[src/rtl/ysyx_25070198_mem_arbiter.sv]
// ysyx_25070198_mem_arbiter
//   Two-master, one-slave arbiter that lets the IFU and the LSU share the single pmem port.
//   Only one transaction is in flight at a time. Every transaction has a response timeout
//   that returns an error response when it expires.
//
// Parameters
//   ARB_MODE     0 = fixed priority (LSU wins a tie), 1 = round-robin (last granted loses a tie)
//   TIMEOUT_CYC  cycles spent in BUSY before an error response; 0 disables the timeout
//   CNT_W        timeout counter width; TIMEOUT_CYC must be below 2**CNT_W
//
// Ports
//   clk, rst                        clock, asynchronous active-low reset
//   ifu_reqValid/raddr              IFU read request (held until ifu_reqReady)
//   ifu_reqReady                    IFU request accepted this cycle
//   ifu_respValid/rdata/respErr     IFU response pulse, data, timeout error
//   lsu_reqValid/addr/wen/wdata/wmask  LSU request (held until lsu_reqReady)
//   lsu_reqReady                    LSU request accepted this cycle
//   lsu_respValid/rdata/respErr     LSU response pulse, data, timeout error
//   slv_reqValid/addr/wen/wdata/wmask  latched request to pmem, held until slv_respValid
//   slv_respValid/rdata             pmem response pulse and read data
module ysyx_25070198_mem_arbiter #(
    parameter int unsigned ARB_MODE    = 0,
    parameter int unsigned TIMEOUT_CYC = 255,
    parameter int unsigned CNT_W       = 8
) (
    input  logic        clk,
    input  logic        rst,

    input  logic        ifu_reqValid,
    input  logic [31:0] ifu_raddr,
    output logic        ifu_reqReady,
    output logic        ifu_respValid,
    output logic [31:0] ifu_rdata,
    output logic        ifu_respErr,

    input  logic        lsu_reqValid,
    input  logic [31:0] lsu_addr,
    input  logic        lsu_wen,
    input  logic [31:0] lsu_wdata,
    input  logic [3:0]  lsu_wmask,
    output logic        lsu_reqReady,
    output logic        lsu_respValid,
    output logic [31:0] lsu_rdata,
    output logic        lsu_respErr,

    output logic        slv_reqValid,
    output logic [31:0] slv_addr,
    output logic        slv_wen,
    output logic [31:0] slv_wdata,
    output logic [3:0]  slv_wmask,
    input  logic        slv_respValid,
    input  logic [31:0] slv_rdata
);

    typedef enum logic [1:0] {
        StIdle    = 2'd0,
        StBusyIfu = 2'd1,
        StBusyLsu = 2'd2
    } state_e;

    // Counter value in the last allowed BUSY cycle; meaningless when the timeout is disabled.
    localparam logic [CNT_W-1:0] TimeoutLast = CNT_W'(TIMEOUT_CYC - 1);
    localparam bit               TimeoutEn   = (TIMEOUT_CYC != 0);

    state_e           state_q, state_d;
    logic             last_lsu_q, last_lsu_d;  // 1: last grant went to the LSU
    logic [CNT_W-1:0] cnt_q, cnt_d;
    logic [31:0]      addr_q, addr_d;
    logic             wen_q, wen_d;
    logic [31:0]      wdata_q, wdata_d;
    logic [3:0]       wmask_q, wmask_d;

    logic grant_ifu, grant_lsu;
    logic busy, timeout_hit, done;

    // Grant is gated by rst so that every output reads 0 while reset is asserted.
    always_comb begin
        grant_ifu = 1'b0;
        grant_lsu = 1'b0;
        if (state_q == StIdle && rst) begin
            if (ifu_reqValid && lsu_reqValid) begin
                if (ARB_MODE == 0 || !last_lsu_q) begin
                    grant_lsu = 1'b1;
                end else begin
                    grant_ifu = 1'b1;
                end
            end else begin
                grant_ifu = ifu_reqValid;
                grant_lsu = lsu_reqValid;
            end
        end
    end

    assign busy        = (state_q != StIdle);
    assign timeout_hit = TimeoutEn && busy && (cnt_q == TimeoutLast);
    assign done        = busy && (slv_respValid || timeout_hit);

    always_comb begin
        state_d    = state_q;
        last_lsu_d = last_lsu_q;
        cnt_d      = cnt_q;
        addr_d     = addr_q;
        wen_d      = wen_q;
        wdata_d    = wdata_q;
        wmask_d    = wmask_q;
        unique case (state_q)
            StIdle: begin
                if (grant_lsu) begin
                    state_d    = StBusyLsu;
                    last_lsu_d = 1'b1;
                    cnt_d      = '0;
                    addr_d     = lsu_addr;
                    wen_d      = lsu_wen;
                    wdata_d    = lsu_wdata;
                    wmask_d    = lsu_wmask;
                end else if (grant_ifu) begin
                    state_d    = StBusyIfu;
                    last_lsu_d = 1'b0;
                    cnt_d      = '0;
                    addr_d     = ifu_raddr;
                    wen_d      = 1'b0;
                    wdata_d    = '0;
                    wmask_d    = '0;
                end
            end
            StBusyIfu, StBusyLsu: begin
                if (done) begin
                    state_d = StIdle;
                end else begin
                    cnt_d = cnt_q + 1'b1;
                end
            end
            default: state_d = StIdle;
        endcase
    end

    always_ff @(posedge clk or negedge rst) begin
        if (!rst) begin
            state_q    <= StIdle;
            last_lsu_q <= 1'b0;
            cnt_q      <= '0;
            addr_q     <= '0;
            wen_q      <= 1'b0;
            wdata_q    <= '0;
            wmask_q    <= '0;
        end else begin
            state_q    <= state_d;
            last_lsu_q <= last_lsu_d;
            cnt_q      <= cnt_d;
            addr_q     <= addr_d;
            wen_q      <= wen_d;
            wdata_q    <= wdata_d;
            wmask_q    <= wmask_d;
        end
    end

    assign ifu_reqReady = grant_ifu;
    assign lsu_reqReady = grant_lsu;

    assign slv_reqValid = busy;
    assign slv_addr     = addr_q;
    assign slv_wen      = wen_q;
    assign slv_wdata    = wdata_q;
    assign slv_wmask    = wmask_q;

    // A real response in the timeout cycle wins over the error.
    always_comb begin
        ifu_respValid = 1'b0;
        ifu_respErr   = 1'b0;
        ifu_rdata     = '0;
        lsu_respValid = 1'b0;
        lsu_respErr   = 1'b0;
        lsu_rdata     = '0;
        if (state_q == StBusyIfu) begin
            ifu_respValid = slv_respValid || timeout_hit;
            ifu_respErr   = timeout_hit && !slv_respValid;
            ifu_rdata     = slv_respValid ? slv_rdata : '0;
        end else if (state_q == StBusyLsu) begin
            lsu_respValid = slv_respValid || timeout_hit;
            lsu_respErr   = timeout_hit && !slv_respValid;
            lsu_rdata     = slv_respValid ? slv_rdata : '0;
        end
    end

endmodule

[config.mk]
export PLATFORM = asap7
export DESIGN_NAME = ysyx_25070198_mem_arbiter
export DESIGN_NICKNAME = d
export VERILOG_FILES = /design/src/rtl/ysyx_25070198_mem_arbiter.sv
export SDC_FILE = /design/constraint.sdc
export NUM_CORES = 1
export LEC_CHECK = 0
export ABC_CLOCK_PERIOD_IN_PS = 700
export BUFFER_PORTS_ARGS = -buffer_cell BUFx2_ASAP7_75t_R
export CORE_ASPECT_RATIO = 0.8
export CORE_MARGIN = 2
export CORE_UTILIZATION = 45
export CORNER = TC
export CTS_CLUSTER_DIAMETER = 10
export DETAILED_ROUTE_END_ITERATION = 10
export PLACE_DENSITY = 0.8
export SLEW_MARGIN = 0
export SYNTH_ARGS = -nofsm -noshare
export SYNTH_HDL_FRONTEND = slang
export SYNTH_SLANG_ARGS = --single-unit
[constraint.sdc]
# times in ps, capacitances in fF
create_clock -name clk -period 700 [get_ports clk]
set_input_delay 105 -clock clk [delete_from_list [all_inputs] [get_ports clk]]
set_output_delay 105 -clock clk [all_outputs]
set_load 5 [all_outputs]
==> results.sh, run 1 <==
export IMPL_status="finished clean"
export IMPL_avgRoutedWirePerCell_um=2.30
export IMPL_cp_slowest_cell="OR5x1"
export IMPL_cts_tree="done"
export IMPL_report_final_slew_viol_count=0
export IMPL_tightest_slew_ps=232
export IMPL_r2r_start="state_q[1]$_DFFE_PN0P_"
export IMPL_drc=0
export IMPL_dieHeight_um=14.6
export IMPL_coreArea_sq_um=136
export IMPL_fmax_mhz=2100
export IMPL_grt_ovfl_total=0
export IMPL_power_density_nw_per_um2=5300
export IMPL_arrival_ps=371
export IMPL_hold_depth=1
export IMPL_grt_max_degree=67
export IMPL_max_stage_delay_ps=87
export IMPL_endpoint_kind="output pin"
export IMPL_io_pins=278
export IMPL_clock_skew_ps=4.02
export IMPL_syn_area_per_cell_sq_um=0.133
export IMPL_cts_sinks=79
export IMPL_ctsHoldBuffers=0
export IMPL_cts_buffers=9
export IMPL_dp_hpwl_um=1660
export IMPL_grt_usage=0.0948
export IMPL_fin_tns_setup_ps=0
export IMPL_critical_path_class="register to output pin"
export IMPL_final_core_util=0.656
export IMPL_fin_crit_ps=476
export IMPL_worst_r2r_endpoint="slv_wdata[17]$_DFFE_PN0P_"
export IMPL_synth_seq_cells=79
export IMPL_startpoint_type="register"
export IMPL_initial_core_util=0.470
export IMPL_rsz0062_at_grt="false"
export IMPL_grt_pass1_vias=5629
export IMPL_holdCritStartpoint="slv_addr[25]$_DFFE_PN0P_"
export IMPL_die_width_um=17.3
export IMPL_area_growth_pct=39.7
export IMPL_hold_ws_ps=56.5
export IMPL_r2r_setup_slack_ps=312
export IMPL_final_nets=950
export IMPL_max_cap_viol_count=0
export IMPL_critPathRequiredTime_ps=595
export IMPL_detail_route_antenna_nets=0
export IMPL_cp_max_fo=12
export IMPL_fin_crit_sh=0.681
export IMPL_netlist_area_sq_um=63.8
export IMPL_crit_chain="OR4x1, OR5x1, NAND2x1, AND2x2, BUFx2"
export IMPL_ir_drop_mv=1.68
export IMPL_drt_iter0_markers=168
export IMPL_yosysSeqAreaShare=0.470
export IMPL_htree_levels=3
export IMPL_cts_resized=0
export IMPL_p_leak_nw=64.8
export IMPL_synth_cell_types=27
export IMPL_wl_um=2060
export IMPL_cts_setup_buffers=0
export IMPL_vias=6031
export IMPL_first_pass_iters=4
export IMPL_clk_pin_slew_ps=26
export IMPL_relSlewSlack=0.275
export IMPL_fin_area_sq_um=89.1
export IMPL_holdCritPathClass="register to register"
export IMPL_clk_latency_ps=64
export IMPL_critPathTopFamily="simple AND/OR/NAND/NOR gates"
export IMPL_num_fill_cells=760
export IMPL_row_count=38
export IMPL_hold_end="slv_addr[25]$_DFFE_PN0P_"
export IMPL_synth_cells=481
export IMPL_port_buffers=277
export IMPL_path_depth=5
export IMPL_fp_dieArea_sq_um=254
export IMPL_finalPower_mw=0.472
export IMPL_cts_root_buf="BUFx4"
export IMPL_setup_viol=0
export IMPL_crit_buf_inv=1
export IMPL_vias_per_cell=6.75
export IMPL_antenna_cells=0
export IMPL_yosysWarnings=1
export IMPL_clockBufferDepth=2
export IMPL_final_hold_violation_count=0
export IMPL_gp_congestion=0.602
export IMPL_final_layout_size_suffix_gt1_frac=0.426
export IMPL_grt_pass1_wl_um=3070
export IMPL_rr_worst_depth=5
export IMPL_dpl_instance_area_sq_um=87.1
## cell type report
class	instances	area, sq um	area share
Timing Repair Buffer	281	20.6	0.231
Sequential cell	79	29.9	0.336
Clock inverter	4	0.627	0.00704
Clock buffer	12	1.40	0.0157
Inverter	114	4.99	0.0560
Multi-Input combinational cell	248	25.9	0.290
Tap cell	76	2.22	0.0249
Tie cell	79	3.46	0.0388
## how the worst max path moves through the flow
| stage | start | end |
|---|---|---|
| after floorplan | cnt_q[3]$_DFFE_PN0P_ | ifu_respValid |
| after global placement | rst | slv_wdata[18]$_DFFE_PN0P_ |
| after global routing | cnt_q[3]$_DFFE_PN0P_ | lsu_respValid |
| after detailed placement | rst | slv_wdata[17]$_DFFE_PN0P_ |
| final | cnt_q[3]$_DFFE_PN0P_ | lsu_respValid |
| after CTS | cnt_q[3]$_DFFE_PN0P_ | lsu_respValid |
## power by group
group | switching [mW] | internal, mW | total [mW] | leakage [nW]
Clock | 0.0497 | 0.0401 | 0.0898 | 2.28
Sequential | 0.0211 | 0.156 | 0.177 | 13.5
Combinational | 0.131 | 0.0741 | 0.205 | 49.0
## kinds of logic after synthesis
family / share of synthesized area
AO/OA/AOI/OAI: 0.222
XOR/XNOR: 0.00251
buffers and inverters: 0.124
flip-flops: 0.470
other: 0.000686
AND/OR/NAND/NOR: 0.180
## stage by stage
step                      std cells  setup slack [ps]
final                           893               224
after detailed placement        877               192
after global placement          877               202
after global routing            893               213
after CTS                       893               226
after floorplan                 559               352
## cells in the mapped netlist
master         n  area share
INVx1        114       0.078
DFFASRHQNx1   79        0.47
AND3x1        70       0.096
AO32x1        37       0.068
BUFx2         36       0.041
AOI21x1       34       0.062
NAND2x1       33       0.045
OA211x2       33       0.060
AND2x2         9       0.012
AND4x1         5      0.0080
AO21x1         5      0.0069
AO211x2        4       0.015
AND5x1         3      0.0055
NOR2x1         3      0.0041
BUFx3          2      0.0027
OR2x2          2      0.0027
OR4x1          2      0.0032
AO221x2        1      0.0025
AO22x1         1      0.0021
AOI211x1       1      0.0027
BUFx6f         1      0.0023
OA21x2         1      0.0016
OAI21x1        1      0.0018
OR3x1          1      0.0014
OR5x1          1      0.0018
TIEHIx1        1     0.00069
XOR2x2         1      0.0025
## placed cells by master (no fill, tap or decap), types with 3 or more instances in the layout
master / count
BUFx2: 278
INVx1: 114
DFFASRHQNx1: 79
TIEHIx1: 79
AND3x1: 70
AO32x1: 37
AOI21x1: 34
NAND2x1: 33
OA211x2: 33
AND2x2: 9
BUFx4: 9
AND4x1: 5
AO21x1: 5
AO211x2: 4
NOR2x1: 3
AND5x1: 3
BUFx3: 3
## routing by layer
| layer | GRT usage | wire, um | vias up |
|---|---|---|---|
| M1 | - | - | 2205 |
| M2 | 0.178 | 618 | 3060 |
| M3 | 0.166 | 849 | 575 |
| M4 | 0.0659 | 328 | 191 |
| M5 | 0.0651 | 260 | 0 |
| M6 | 0 | 0 | 0 |
| M7 | 0 | 0 | - |
## flip-flops by register name, summed over array words and instances, names as in the netlist
register   cells
slv_addr      32
state_q        2
slv_wdata     32
slv_wen        1
cnt_q          8
slv_wmask      4
## worst register-to-register path: cells and delay by family (launching register included)
kind / cells / stage delay (ps)
AO/OA/AOI/OAI: 2 / 139
buffers and inverters: 2 / 132
flip-flops: 1 / 78
AND/OR/NAND/NOR: 1 / 34
(Power assumes the default switching activity.)
==> run 2, diff against run 1 <==
--- a/config.mk
+++ b/config.mk
@@ -5,15 +5,15 @@
 export SDC_FILE = /design/constraint.sdc
 export NUM_CORES = 1
 export LEC_CHECK = 0
-export ABC_CLOCK_PERIOD_IN_PS = 700
+export ABC_CLOCK_PERIOD_IN_PS = 400
 export BUFFER_PORTS_ARGS = -buffer_cell BUFx2_ASAP7_75t_R
 export CORE_ASPECT_RATIO = 0.8
 export CORE_MARGIN = 2
-export CORE_UTILIZATION = 45
+export CORE_UTILIZATION = 42
 export CORNER = TC
 export CTS_CLUSTER_DIAMETER = 10
 export DETAILED_ROUTE_END_ITERATION = 10
-export PLACE_DENSITY = 0.8
+export PLACE_DENSITY = 0.78
 export SLEW_MARGIN = 0
 export SYNTH_ARGS = -nofsm -noshare
 export SYNTH_HDL_FRONTEND = slang
==> constraint.sdc (replaced) <==
# times in ps, capacitances in fF
create_clock -name clk -period 400 [get_ports clk]
set_input_delay 60 -clock clk [delete_from_list [all_inputs] [get_ports clk]]
set_output_delay 60 -clock clk [all_outputs]
set_load 5 [all_outputs]
==> run 2 against run 1 <==
  * Clock power increased by 63%
  * Combinational power up 76%
  * Non-clock buffer count grew 7
  * Sequential share of layout area fell by 0.19 points
  * Setup slack worse by 210 ps
  * Clock-buffer cell count rose by 1
  * Clock skew shrank 0.45 ps
  * Largest power group unchanged
  * Cell count rose by 1.2%
==> results.sh, run 2 (synthesized netlist as in run 1, its figures left out) <==
export IMPL_status="finished clean"
export IMPL_drt_iter0_markers=179
export IMPL_holdCritPathClass="input port to register"
export IMPL_hold_ws_ps=14.7
export IMPL_grt_usage=0.0883
export IMPL_critical_path_class="register to output pin"
export IMPL_report_final_slew_viol_count=0
export IMPL_place_inst=886
export IMPL_wl_m4_um=285
export IMPL_arrival_ps=327
export IMPL_cts_tree="done"
export IMPL_relSlewSlack=0.546
export IMPL_grt_pass1_wl_um=3060
export IMPL_grt_pass1_vias=5626
export IMPL_grt_ovfl_total=0
export IMPL_instances_no_fill=904
export IMPL_clk_latency_ps=64
export IMPL_final_common_cell="BUFx2"
export IMPL_htree_levels=3
export IMPL_setup_viol=0
export IMPL_clk_pin_slew_ps=26
export IMPL_drc=0
export IMPL_fin_tns_setup_ps=0
export IMPL_gp_congestion=0.600
export IMPL_clock_skew_ps=3.56
export IMPL_coreArea_sq_um=148
export IMPL_crit_buf_inv=1
export IMPL_rsz0062_at_grt="false"
export IMPL_antenna_cells=0
export IMPL_dp_hpwl_um=1630
export IMPL_fin_crit_ps=387
export IMPL_wl_m2_um=623
export IMPL_fmax_mhz=2580
export IMPL_max_stage_delay_ps=77
export IMPL_die_width_um=17.8
export IMPL_critPathRequiredTime_ps=340
export IMPL_detail_route_antenna_nets=0
export IMPL_wl_um=2030
export IMPL_critPathTopFamily="simple AND/OR/NAND/NOR gates"
export IMPL_fin_crit_sh=0.968
export IMPL_area_growth_pct=40.5
export IMPL_tightest_slew_ps=145
export IMPL_io_pins=278
export IMPL_grt_max_degree=79
export IMPL_cp_max_fo=5
export IMPL_cts_root_buf="BUFx4"
export IMPL_vias_per_cell=6.72
export IMPL_ir_drop_mv=2.84
export IMPL_m3_length_um=882
export IMPL_cts_buffers=9
export IMPL_vias=6071
export IMPL_crit_chain="OR4x1, OR5x1, NAND2x1, AND2x2, BUFx2"
export IMPL_initial_core_util=0.431
export IMPL_first_pass_iters=3
export IMPL_final_hold_violation_count=0
export IMPL_final_cell_mix="BUFx2 (282), INVx1 (114), DFFASRHQNx1 (79), TIEHIx1 (79), AND3x1 (70)"
export IMPL_port_buffers=277
export IMPL_fp_dieArea_sq_um=267
export IMPL_power_density_nw_per_um2=9120
export IMPL_startpoint_type="register"
export IMPL_cts_sinks=79
export IMPL_final_nets=957
export IMPL_final_core_util=0.605
export IMPL_clockBufferDepth=2
export IMPL_avgRoutedWirePerCell_um=2.25
export IMPL_final_layout_size_suffix_gt1_frac=0.431
export IMPL_p_leak_nw=65.7
export IMPL_row_count=40
export IMPL_endpoint_kind="output pin"
export IMPL_dieHeight_um=15.0
export IMPL_cp_slowest_cell="DFFASRHQNx1"
export IMPL_max_cap_viol_count=0
export IMPL_finalPower_mw=0.817
## run 2: changes by cell type in the layout (fill, tap and decap cells not counted), sizes merged
cell,change
CKINVDC,-1
BUF,+8
## run 2: repair_timing
item / 4_1_cts / 5_1_grt
setup endpoints to repair: 0 / 0
resized for setup: 0 / 0
setup buffers: 0 / 0
hold endpoints to repair: 1 / 0
hold buffers: 2 / 0
## run 2: per-layer routing
metal,GRT usage,up-vias,share of wire
M7,0,-,0
M6,0,0,0
M5,0.0572,0,0.12
M4,0.0590,206,0.14
M3,0.160,559,0.43
M2,0.164,3087,0.31
M1,-,2219,-
## run 2: area by class of cell
cell class | instances | area [sq um]
clock inverters | 3 | 0.321
well taps | 80 | 2.33
flip-flops and latches | 79 | 29.9
tie cells | 79 | 3.46
repair buffers | 288 | 21.4
inverters | 114 | 4.99
multi-input cells | 248 | 25.9
fillers | 840 | 58.5
clock buffers | 13 | 1.34
## run 2: per-stage QoR
step / area (sq um) / setup slack, ps
after global placement: 87.8 / 89.5
final: 89.6 / 13.0
after global routing: 89.6 / 0.272
after floorplan: 67.2 / 96.7
after detailed placement: 87.8 / 84.5
after CTS: 89.6 / 11.3
## run 2: report_power, final
part	internal [mW]	switching (mW)	total [mW]	leakage (nW)
clock network	0.0631	0.0830	0.146	2.00
registers	0.273	0.0368	0.310	13.5
logic	0.131	0.230	0.361	50.2
## run 2: final timing paths
kind                            cells past startpoint                startpoint  slack, ps                   endpoint
worst min-delay path                                2             lsu_wdata[19]         15  slv_wdata[19]$_DFFE_PN0P_
worst max-delay path                                5      cnt_q[3]$_DFFE_PN0P_         13              ifu_respValid
max in group asynchronous                           3                       rst        309   slv_wdata[1]$_DFFE_PN0P_
worst min register to register                      1  slv_addr[15]$_DFFE_PN0P_         57   slv_addr[15]$_DFFE_PN0P_
worst max register to register                      5      cnt_q[3]$_DFFE_PN0P_         87       cnt_q[1]$_DFFE_PN0P_
min in group asynchronous                           3                       rst         23       cnt_q[6]$_DFFE_PN0P_
## run 2: worst register-to-register path, delay by kind of cell (launching register included)
kind                   cells  stage delay, ps
AND/OR/NAND/NOR            2             113
flip-flops                 1              77
AO/OA/AOI/OAI              2              72
buffers and inverters      1              35
==> run 3, diff against run 2 <==
--- a/config.mk
+++ b/config.mk
@@ -7,12 +7,14 @@
 export LEC_CHECK = 0
 export ABC_CLOCK_PERIOD_IN_PS = 400
 export BUFFER_PORTS_ARGS = -buffer_cell BUFx2_ASAP7_75t_R
+export CAP_MARGIN = 20
 export CORE_ASPECT_RATIO = 0.8
 export CORE_MARGIN = 2
 export CORE_UTILIZATION = 42
 export CORNER = TC
 export CTS_CLUSTER_DIAMETER = 10
 export DETAILED_ROUTE_END_ITERATION = 10
+export HOLD_SLACK_MARGIN = 15.0
 export PLACE_DENSITY = 0.78
 export SLEW_MARGIN = 0
 export SYNTH_ARGS = -nofsm -noshare
==> run 3 against run 2 <==
  * Sequential share of layout area decreased by 0.98 points
  * Critical path depth unchanged
  * Core utilization is 1.8 points higher
  * Wire length up 2.1%
  * Via count is 2.7% higher
  * Non-clock buffer count up 37
  * Die area did not move
  * First-iteration DRC count rose by 6.7%
  * Clock power about the same
  * Clock skew barely moved
  * Global-route usage about the same
  * Largest cell class unchanged
==> results.sh, run 3 (synthesized netlist as in run 1, its figures left out) <==
export IMPL_status="finished clean"
export IMPL_fin_tns_setup_ps=0
export IMPL_tightest_slew_ps=145
export IMPL_p_leak_nw=68.2
export IMPL_clock_skew_ps=3.60
export IMPL_final_core_util=0.623
export IMPL_wl_m4_um=293
export IMPL_vias_per_cell=6.62
export IMPL_avgRoutedWirePerCell_um=2.20
export IMPL_grt_pass1_wl_um=3080
export IMPL_m3_length_um=912
export IMPL_clk_latency_ps=64
export IMPL_final_layout_size_suffix_gt1_frac=0.455
export IMPL_htree_levels=3
export IMPL_clockBufferDepth=2
export IMPL_final_cell_mix="BUFx2 (319), INVx1 (114), DFFASRHQNx1 (79), TIEHIx1 (79), AND3x1 (70)"
export IMPL_cts_tree="done"
export IMPL_grt_pass1_vias=5692
export IMPL_port_buffers=277
export IMPL_fp_dieArea_sq_um=267
export IMPL_critical_path_class="register to output pin"
export IMPL_rr_worst_depth=5
export IMPL_dp_hpwl_um=1630
export IMPL_initial_core_util=0.431
export IMPL_power_density_nw_per_um2=8930
export IMPL_antenna_cells=0
export IMPL_first_pass_iters=4
export IMPL_rsz0062_at_grt="false"
export IMPL_report_final_slew_viol_count=0
export IMPL_fmax_mhz=2580
export IMPL_row_count=40
export IMPL_cts_root_buf="BUFx4"
export IMPL_cts_buffers=9
export IMPL_num_fill_cells=813
export IMPL_gp_congestion=0.600
export IMPL_cp_max_fo=5
export IMPL_grt_ovfl_total=0
export IMPL_die_width_um=17.8
export IMPL_fin_crit_ps=388
export IMPL_detail_route_antenna_nets=0
export IMPL_io_pins=278
export IMPL_grt_max_degree=79
export IMPL_final_hold_violation_count=0
export IMPL_critPathRequiredTime_ps=340
export IMPL_clk_pin_slew_ps=24
export IMPL_coreArea_sq_um=148
export IMPL_wl_um=2070
export IMPL_drt_iter0_markers=191
export IMPL_dieHeight_um=15.0
export IMPL_ir_drop_mv=2.88
export IMPL_relSlewSlack=0.546
export IMPL_wl_m2_um=625
export IMPL_endpoint_kind="output pin"
export IMPL_vias=6234
export IMPL_fin_crit_sh=0.971
export IMPL_final_nets=994
export IMPL_setup_viol=0
export IMPL_max_cap_viol_count=0
export IMPL_final_common_cell="BUFx2"
export IMPL_drc=0
export IMPL_holdCritPathClass="input port to asynchronous set/reset pin"
export IMPL_grt_usage=0.0887
export IMPL_startpoint_type="register"
export IMPL_cts_sinks=79
export IMPL_area_growth_pct=44.7
export IMPL_arrival_ps=328
-- run 3: cell types whose count changed in the layout (fill, tap and decap cells not counted), sizes merged --
cell	before	now
BUF	301	338
-- run 3: layout make-up --
class | instances | area, sq um | share of cell area
flip-flops and latches | 79 | 29.9 | 0.324
well taps | 80 | 2.33 | 0.0253
multi-input cells | 248 | 25.9 | 0.280
tie cells | 79 | 3.46 | 0.0374
clock buffers | 13 | 1.34 | 0.0145
repair buffers | 325 | 24.1 | 0.261
clock inverters | 3 | 0.321 | 0.00348
inverters | 114 | 4.99 | 0.0540
-- run 3: timing repair --
item | 4_1_cts | 5_1_grt
hold buffers | 18 | 21
resized for setup | 0 | 0
hold endpoints to repair | 17 | 21
setup buffers | 0 | 0
-- run 3: worst max-delay path, stage by stage (launching register included) --
cell	delay (ps)
DFFASRHQNx1	77
OR4x1	51
OR5x1	62
NAND2x1	22
AND2x2	24
BUFx2	27
-- run 3: power breakdown --
group | internal (mW) | leakage [nW] | switching [mW]
combinational | 0.136 | 52.7 | 0.232
clock | 0.0631 | 2.00 | 0.0826
sequential | 0.273 | 13.5 | 0.0370
total | 0.472 | 68.2 | 0.352
-- run 3: path summary, 6_finish.rpt --
check	startpoint	to	slack, ps
worst min register to register	slv_addr[15]$_DFFE_PN0P_	slv_addr[15]$_DFFE_PN0P_	57
worst max register to register	cnt_q[3]$_DFFE_PN0P_	cnt_q[1]$_DFFE_PN0P_	86
min in group clk	ifu_raddr[5]	slv_addr[5]$_DFFE_PN0P_	30
max in group asynchronous	rst	slv_wdata[9]$_DFFE_PN0P_	308
worst max-delay path	cnt_q[3]$_DFFE_PN0P_	ifu_respValid	12
worst min-delay path	rst	cnt_q[6]$_DFFE_PN0P_	23
-- run 3: metrics by stage --
stage	area [sq um]	power (mW)	hold WS, ps	std cells	worst slack, ps
floorplan	67.2	0.560	38.8	559	96.7
global placement	87.8	0.674	56.6	886	89.5
detailed placement	87.8	0.679	56.3	886	84.5
CTS	90.8	0.826	15.0	920	11.3
global route	92.3	0.854	18.7	941	0.272
finish	92.3	0.824	22.9	941	11.7
-- run 3: metal layers --
metal	vias up	GRT usage
M1	2293	-
M2	3170	0.165
M3	569	0.162
M7	-	0
M6	2	0
M4	198	0.0584
M5	2	0.0560
